==> config.mk <==
export PLATFORM = asap7
export DESIGN_NAME = gray_ptr_ctrl
export DESIGN_NICKNAME = d
export VERILOG_FILES = /design/src/rtl/gray_ptr_ctrl_pkg.sv /design/src/rtl/gray_ptr_ctrl_bin_gray.sv /design/src/rtl/gray_ptr_ctrl.sv
export SDC_FILE = /design/constraint.sdc
export NUM_CORES = 1
export LEC_CHECK = 0
export BUFFER_PORTS_ARGS = -buffer_cell BUFx2_ASAP7_75t_R
export CORE_MARGIN = 2
export CORE_UTILIZATION = 54
export CORNER = WC
export DETAILED_ROUTE_END_ITERATION = 7
export MAX_ROUTING_LAYER = M5
export PLACE_DENSITY = 0.84
export SLEW_MARGIN = 0
export SYNTH_ARGS = -nofsm -noshare
export SYNTH_HDL_FRONTEND = slang
export SYNTH_SLANG_ARGS = --single-unit
==> constraint.sdc <==
# times in ps, capacitances in fF
create_clock -name clk -period 534 [get_ports clk]
set_input_delay 26.7 -clock clk [delete_from_list [all_inputs] [get_ports clk]]
set_output_delay 26.7 -clock clk [all_outputs]
set_load 10 [all_outputs]
==> src/rtl/gray_ptr_ctrl_pkg.sv <==
`default_nettype none
// +----------------------------------------------------------------------+
// | Module   : gray_ptr_ctrl_pkg                                          |
// | Purpose  : Shared constants and the binary-to-Gray helper used by     |
// |            the pointer controller and its Gray converter.             |
// | Ports    : none (package)                                             |
// | Revision : 1.0  initial release                                       |
// +----------------------------------------------------------------------+
package gray_ptr_ctrl_pkg;

   localparam int c_default_depth = 8;
   localparam int c_default_afull = 6;

   // Reflected binary code: each increment flips exactly one bit, including
   // the wrap from all-ones back to zero.
   function automatic logic [31:0] to_gray(input logic [31:0] bin);
      return bin ^ (bin >> 1);
   endfunction

endpackage : gray_ptr_ctrl_pkg
`default_nettype wire

==> src/rtl/gray_ptr_ctrl_bin_gray.sv <==
`default_nettype none
// +----------------------------------------------------------------------+
// | Module   : bin_gray                                                   |
// | Purpose  : Combinational binary-to-Gray converter.                    |
// | Ports    : bin_i  [WIDTH] binary input                                |
// |            gray_o [WIDTH] Gray-coded output                           |
// | Revision : 1.0  initial release                                       |
// +----------------------------------------------------------------------+
module bin_gray
   import gray_ptr_ctrl_pkg::*;
#(
   parameter int WIDTH = 4
) (
   input  logic [WIDTH-1:0] bin_i,
   output logic [WIDTH-1:0] gray_o
);

   logic [31:0] w_gray_wide;

   assign w_gray_wide = to_gray(32'(bin_i));
   assign gray_o      = w_gray_wide[WIDTH-1:0];

endmodule : bin_gray
`default_nettype wire

==> src/rtl/gray_ptr_ctrl.sv <==
`default_nettype none
// +----------------------------------------------------------------------+
// | Module   : gray_ptr_ctrl                                              |
// | Purpose  : FIFO pointer controller with binary pointers carrying an   |
// |            extra wrap bit, registered Gray copies for CDC, occupancy  |
// |            count, status flags and sticky overflow/underflow flags.   |
// | Ports    : clk, reset (async, active-high), clear (sync flush)        |
// |            wr_req/rd_req  -> wr_ack/rd_ack                            |
// |            waddr/raddr [ADDR]       storage addresses                 |
// |            wptr_gray/rptr_gray [ADDR+1] registered Gray pointers      |
// |            full, empty, almost_full, count [ADDR+1], ovf, udf         |
// | Revision : 1.0  initial release                                       |
// +----------------------------------------------------------------------+
module gray_ptr_ctrl
   import gray_ptr_ctrl_pkg::*;
#(
   parameter  int DEPTH = c_default_depth,
   parameter  int AFULL = c_default_afull,
   localparam int ADDR  = $clog2(DEPTH)
) (
   input  logic            clk,
   input  logic            reset,
   input  logic            clear,
   input  logic            wr_req,
   input  logic            rd_req,
   output logic            wr_ack,
   output logic            rd_ack,
   output logic [ADDR-1:0] waddr,
   output logic [ADDR-1:0] raddr,
   output logic [ADDR:0]   wptr_gray,
   output logic [ADDR:0]   rptr_gray,
   output logic            full,
   output logic            empty,
   output logic            almost_full,
   output logic [ADDR:0]   count,
   output logic            ovf,
   output logic            udf
);

   localparam logic [ADDR:0] c_afull = (ADDR+1)'(AFULL);
   localparam logic [ADDR:0] c_one   = (ADDR+1)'(1);

   logic [ADDR:0] wptr_q, wptr_d;
   logic [ADDR:0] rptr_q, rptr_d;
   logic [ADDR:0] wgray_q, wgray_d;
   logic [ADDR:0] rgray_q, rgray_d;
   logic          ovf_q, ovf_d;
   logic          udf_q, udf_d;
   logic          w_full, w_empty;

   assign w_empty = (wptr_q == rptr_q);
   assign w_full  = (wptr_q[ADDR] != rptr_q[ADDR]) &&
                    (wptr_q[ADDR-1:0] == rptr_q[ADDR-1:0]);

   // Acks are gated by reset as well, since during reset the flags show
   // "empty, not full" and a write would otherwise look acceptable.
   assign wr_ack = wr_req & ~w_full  & ~clear & ~reset;
   assign rd_ack = rd_req & ~w_empty & ~clear & ~reset;

   always_comb begin
      wptr_d = wptr_q;
      rptr_d = rptr_q;
      ovf_d  = ovf_q;
      udf_d  = udf_q;
      if (clear) begin
         wptr_d = '0;
         rptr_d = '0;
         ovf_d  = 1'b0;
         udf_d  = 1'b0;
      end else begin
         if (wr_ack) wptr_d = wptr_q + c_one;
         if (rd_ack) rptr_d = rptr_q + c_one;
         // A rejected write paired with an accepted read (or the reverse)
         // is the defined full/empty collision behaviour, not an error.
         if (wr_req && w_full && !rd_req)   ovf_d = 1'b1;
         if (rd_req && w_empty && !wr_req)  udf_d = 1'b1;
      end
   end

   // Gray codes are taken from the next-state pointers so the registered
   // Gray value moves on the same edge as the binary pointer.
   bin_gray #(.WIDTH(ADDR+1)) u_wgray (.bin_i(wptr_d), .gray_o(wgray_d));
   bin_gray #(.WIDTH(ADDR+1)) u_rgray (.bin_i(rptr_d), .gray_o(rgray_d));

   always_ff @(posedge clk or posedge reset) begin
      if (reset) begin
         wptr_q  <= '0;
         rptr_q  <= '0;
         wgray_q <= '0;
         rgray_q <= '0;
         ovf_q   <= 1'b0;
         udf_q   <= 1'b0;
      end else begin
         wptr_q  <= wptr_d;
         rptr_q  <= rptr_d;
         wgray_q <= wgray_d;
         rgray_q <= rgray_d;
         ovf_q   <= ovf_d;
         udf_q   <= udf_d;
      end
   end

   assign waddr       = wptr_q[ADDR-1:0];
   assign raddr       = rptr_q[ADDR-1:0];
   assign wptr_gray   = wgray_q;
   assign rptr_gray   = rgray_q;
   assign full        = w_full;
   assign empty       = w_empty;
   assign count       = wptr_q - rptr_q;
   assign almost_full = (count >= c_afull);
   assign ovf         = ovf_q;
   assign udf         = udf_q;

endmodule : gray_ptr_ctrl
`default_nettype wire
==> impl_metrics.yaml, run 1 <==
clock_network:
  clk_pin_slew_ps: 42
  numCtsBuffers: 3
  cts_max_path_buffers: 2
  cts_max_level: 1
  cts_root_buffer: "BUFx2"
  cts_tree: "done"
  insertion_delay_ps: 63
  clock-sinks: 16
timing:
  fin_crit_ps: 512
  rsz0062_at_grt: "false"
  clock.fmax_ghz: 1.95
  finalSetupTns_ps: 0
  tightest_slew_ps: 208
  hold_viol: 0
  relSlewSlack_pct: 35.0
  setup_viol: 0
  fin_crit_sh_pct: 95.9
  fin_skew_ps: 5.14
  drv_slew: 0
die:
  core_area_um2: 28.0
  fp-row-count: 19
  io_pins: 30
  initial_core_util_pct: 58.8
  dieHeight_um: 9.52
  die_w_um: 9.52
  dieArea_um2: 90.6
yosys:
  synth_cells: 129
  ys_seq_elements: 16
  synth_xor_area_share_pct: 5.94
  ys_seq_area_share_pct: 36.9
  syn_avg_cell_area_um2: 0.127
  synth-compound-area-share_pct: 14.8
  synth_cell_types: 28
  ys_warn_count: 1
  synth_comb_area_leader: "simple AND/OR/NAND/NOR gates"
  yosys.area_share.simple_pct: 26.8
  synth_adder_area_share_pct: 2.48
  synthesis.area_um2: 16.4
detailed_routing:
  drt_iter0_markers: 31
  route.detailed.wl_per_inst_um: 1.56
  finalWirelength_um: 331
  drcViolationCount: 0
  m3_wirelength_um: 151
  avgViaCountPerCell: 5.81
  firstDrtPassIters: 3
  routed-wl-m4_um: 40
  m2_length_um: 126
  antenna_left: 0
  vias: 1231
critical_path:
  crit_path_max_fanout: 10
  r2r_end: "ovf$_DFFE_PP0P_"
  reg2reg_slack_ps: 90
  cp.arrival_ps: 486
  ff2ff_path_depth: 5
  critPathLaunchType: "flip-flop"
  criticalPathCategory: "reg -> out"
  required_ps: 507
  r2r_start: "rptr_gray[3]$_DFF_PP0_"
  cp-end-kind: "output pin"
final_layout:
  syn_to_final_growth_pct: 24.7
  fillerInstances: 144
  fin_nets: 183
  diodes: 0
  drive_gt1_share_pct: 39.1
  register_area_um2: 6.07
  multi_input_area_um2: 8.30
grt:
  grt_first_pass_wirelength_um: 542
  grt-ovfl-total: 0
  grt.total_usage_pct: 6.00
  grt_max_degree: 20
  grt_pass1_vias: 1161
flow_run:
  max_cap_viol_count: 0
min_path:
  whs_endpoint: "udf$_DFFE_PP0P_"
  min_path_type: "in -> reg"
  min_path_cells: 3
  min-delay-start: "wr_req"
placed_design:
  io_buffer_count: 29
  globalplace.congestion: 0.575
  dpl.hpwl_um: 261
power:
  ir_drop_uv: 1520
  leakage_nw: 270
  total_power_mw: 0.0427
  p_per_area_nw_per_um2: 2080
status:
  outcome: "complete, no violations"
## logic make-up after synthesis
kind of cell | Yosys count
AOI/OAI and AO/OA | 23
xor gates and xnor gates | 6
adders and majority gates | 2
buffers and inverters | 33
DFF | 16
other | 1
and+or+nand+nor | 48
## critical path, cell delays in order (launching register included)
cell and delay [ps]:
DFFASRHQNx1 130, XNOR2x2 75, OR4x1 105, AND2x2 56, BUFx2 54
## flip-flops by register name, summed over array words and instances (netlist names)
register   cells
rptr_gray      4
wptr_gray      4
rptr_q         3
wptr_q         3
ovf            1
udf            1
## timing repair
item / CTS / global route
hold buffers: 1 / 0
gates resized for setup: 0 / 0
setup buffers: 0 / 5
endpoints found under the setup margin: 0 / 3
hold endpoints to repair: 1 / 0
## cell type report
cell class / count / share of cell area [%]
Multi-Input combinational cell: 79 / 40.4
Timing Repair Buffer: 37 / 13.9
Sequential cell: 16 / 29.6
Tap cell: 38 / 5.40
Inverter: 23 / 6.18
Clock buffer: 3 / 1.07
Tie cell: 16 / 3.41
## Yosys cell counts (all sizes together)
cell,number,share of area [%]
AND5,2,1.4
XOR2,3,2.9
INV,23,6.8
FA,2,2.5
BUF,10,6.0
OR3,3,1.6
NAND2,4,2.1
AND2,7,3.7
AOI21,3,2.1
DFFASRHQN,16,37
XNOR2,3,3.0
AND4,6,3.7
AND3,14,7.4
OR2,2,1.1
AO21,10,5.3
OA211,2,1.4
TIEHI,1,0.27
OAI21,1,0.71
OA21,5,3.1
OR4,4,2.5
AOI211,2,2.1
NOR2,6,3.2
## power by group
part | leakage, nW | switching, mW | total, mW | internal, mW
clock | 2.83 | 0.00811 | 0.0126 | 0.00454
combinational | 238 | 0.00979 | 0.0136 | 0.00360
sequential | 29.3 | 0.000256 | 0.0164 | 0.0162
## worst max path at each step
stage | slack (ps) | startpoint | endpoint
4_1_cts | 3 | rptr_q[0]$_DFF_PP0_ | almost_full
2_1_floorplan | -141 | rptr_q[0]$_DFF_PP0_ | almost_full
5_1_grt | 5 | wptr_gray[3]$_DFF_PP0_ | wr_ack
6_report | 22 | wptr_gray[3]$_DFF_PP0_ | wr_ack
3_5_place_dp | 81 | rptr_q[0]$_DFF_PP0_ | almost_full
3_3_place_gp | 87 | rptr_q[0]$_DFF_PP0_ | almost_full
## metrics by stage
stage / cells / hold WS, ps / utilization [%] / instance area [um2] / worst slack (ps)
2_1_floorplan: 144 / 41.5 / - / 17.3 / -141
3_3_place_gp: 203 / 63.8 / 70.4 / 19.7 / 87.0
3_5_place_dp: 203 / 64.7 / 70.4 / 19.7 / 81.5
4_1_cts: 207 / 4.96 / 71.4 / 20.0 / 2.79
5_1_grt: 212 / 3.24 / 73.3 / 20.5 / 4.73
6_report: 212 / 4.79 / 73.3 / 20.5 / 21.7
## layer usage
layer  up-vias  GRT usage (%)  part of all wire, %
M4          16           2.40                   12
M5           0           1.60                  3.9
M6           0              -                    0
M1         491              -                    -
M3          78           8.19                   46
M7           -              -                    0
M2         646           10.5                   38
## cell usage in the layout, fill, tap and decap left out, types with 2 or more instances in the layout
master	synthesis	layout
AOI21x1	3	3
AOI211x1	2	2
FAx1	2	2
OR4x1	4	4
AO21x1	10	9
OR3x1	3	3
BUFx6f	3	2
AND5x1	2	2
XNOR2x2	2	2
NAND2x1	4	4
AND2x2	7	6
AND4x1	6	6
INVx1	19	17
OR2x2	2	2
XOR2x2	3	3
OA211x2	2	2
INVx2	2	2
BUFx2	4	37
DFFASRHQNx1	16	16
NOR2x1	6	6
TIEHIx1	1	16
OA21x2	5	5
AND3x1	14	14
No activity file was read; power rests on OpenSTA's default activity.
==> inputs of run 2 (changes only) <==
PLACE_DENSITY = 0.81   (was 0.84)
==> run 2 against run 1 <==
  * Sequential cell count did not move
  * Maximum frequency down 1.2%
  * Power grew 13%
  * First-iteration DRC count up 3.2%
  * Worst setup slack lost 6.5 ps
  * Largest cell class unchanged
  * Highest routed layer unchanged
==> impl_metrics.yaml, run 2 (same netlist as run 1, synthesis figures left out) <==
critical_path:
  cp.arrival_ps: 492
  required_ps: 507
  path_buf_inv: 1
  critPathSlowestCell: "DFFASRHQNx1"
  cp-end-kind: "output pin"
  criticalPathCategory: "reg -> out"
  crit_path_max_fanout: 10
  critPathLaunchType: "flip-flop"
  path_cells: "XNOR2x2 -> OR4x1 -> AND2x2 -> BUFx2"
  crit_family: "simple AND/OR/NAND/NOR gates"
  max_stage_delay_ps: 133
die:
  dieHeight_um: 9.52
  core_area_um2: 28.0
  io_pins: 30
  initial_core_util_pct: 58.8
  die_w_um: 9.52
  fp-row-count: 19
  dieArea_um2: 90.6
timing:
  tightest_slew_ps: 211
  finalSetupTns_ps: 0
  clock.fmax_ghz: 1.93
  fin_skew_ps: 4.94
  hold_viol: 0
  rsz0062_at_grt: "false"
  holdWs_ps: 2.80
  fin_crit_ps: 519
  fin_crit_sh_pct: 97.2
  drv_slew: 0
  relSlewSlack_pct: 34.1
  setup_viol: 0
detailed_routing:
  firstDrtPassIters: 4
  vias: 1269
  route.detailed.wl_per_inst_um: 1.64
  avgViaCountPerCell: 5.99
  drcViolationCount: 0
  drt_iter0_markers: 32
  antenna_left: 0
  finalWirelength_um: 348
grt:
  grt_max_degree: 20
  grt.total_usage_pct: 6.20
  grt-ovfl-total: 0
  grt_pass1_vias: 1197
  grt_first_pass_wirelength_um: 565
status:
  outcome: "complete, no violations"
power:
  total_power_mw: 0.0482
  leakage_nw: 269
  p_per_area_nw_per_um2: 2350
  comb_power_share_pct: 28.1
  pwr-share-clk_pct: 37.8
  switchingPower_mw: 0.0189
  intPower_mw: 0.0291
  ir_drop_uv: 1570
  p_sw_share_pct: 39.1
  pwr-share-seq_pct: 34.1
clock_network:
  clk_pin_slew_ps: 44
  cts_tree: "done"
  cts_resized: 0
  insertion_delay_ps: 65
  cts_root_buffer: "BUFx2"
  clock-sinks: 16
  cts_max_level: 1
  numCtsBuffers: 3
  cts_max_path_buffers: 2
final_layout:
  layout_commonest_cell: "BUFx2"
  drive_gt1_share_pct: 39.1
  mostFrequentLayoutCells: "BUFx2, INVx1, DFFASRHQNx1, TIEHIx1, AND3x1"
  multi_input_area_um2: 8.30
  syn_to_final_growth_pct: 24.9
  register_area_um2: 6.07
  instances_no_fill: 212
  fin_nets: 182
  diodes: 0
  post-route-util_pct: 73.4
  fillerInstances: 153
min_path:
  min_path_type: "in -> reg"
flow_run:
  max_cap_viol_count: 0
placed_design:
  io_buffer_count: 29
  globalplace.congestion: 0.571
  dpl.cell_count: 203
  dpl.hpwl_um: 275
==> run 2: changes by cell type in the layout (fill, tap and decap cells not counted) <==
cell and change:
BUFx8 +1, BUFx6f -1
==> run 2: final timing paths <==
check	start	end	slack, ps	depth (start not counted)
min	wr_req	udf$_DFFE_PP0P_	3	3
min in group asynchronous	reset	rptr_gray[3]$_DFF_PP0_	10	2
max reg2reg	rptr_gray[3]$_DFF_PP0_	ovf$_DFFE_PP0P_	87	5
max	wptr_gray[3]$_DFF_PP0_	wr_ack	15	4
max in group asynchronous	reset	wptr_gray[1]$_DFF_PP0_	476	2
min reg2reg	udf$_DFFE_PP0P_	udf$_DFFE_PP0P_	86	1
==> run 2: repair_timing <==
item | in CTS | in global routing
setup buffers | 0 | 4
hold endpoints to repair | 1 | 0
hold buffers | 1 | 0
setup endpoints to repair | 0 | 3
==> run 2: metrics by stage <==
stage | worst slack, ps | cell area, um2
2_1_floorplan | -141 | 17.3
4_1_cts | 1.19 | 20.2
6_report | 15.2 | 20.5
5_1_grt | 0.231 | 20.5
3_5_place_dp | 82.6 | 19.7
3_3_place_gp | 87.3 | 19.7
==> run 2: cell type report <==
cell class	instances	area share, %
multi-input combinational	79	40.4
sequential	16	29.5
timing repair buffer	36	13.2
inverter	23	6.17
tap	38	5.39
tie	16	3.41
clock buffer	4	1.92
==> run 2: worst register-to-register path, delay by kind of cell (launching register included) <==
family,cells,stage delay (ps)
buffers and inverters,1,35
xor gates and xnor gates,1,74
DFF,1,132
and+or+nand+nor,2,148
AOI/OAI and AO/OA,1,33
==> run 2: routing by layer <==
metal	routed length, um	track usage, %	share of wire (%)	up-vias
M1	-	-	-	490
M2	121	9.99	35	676
M3	161	9.29	46	89
M4	54	2.76	16	14
M5	11	1.24	3.2	0
M6	0	-	0	0
M7	0	-	0	-
==> run 2: power groups by stage <==
stage / combinational [mW] / clock [mW] / sequential, mW
after floorplan: 0.0111 / 0 / 0.0169
after global placement: 0.0128 / 0 / 0.0173
after detailed placement: 0.0129 / 0 / 0.0173
after CTS: 0.0130 / 0.0183 / 0.0167
after global routing: 0.0141 / 0.0195 / 0.0165
final: 0.0136 / 0.0182 / 0.0164
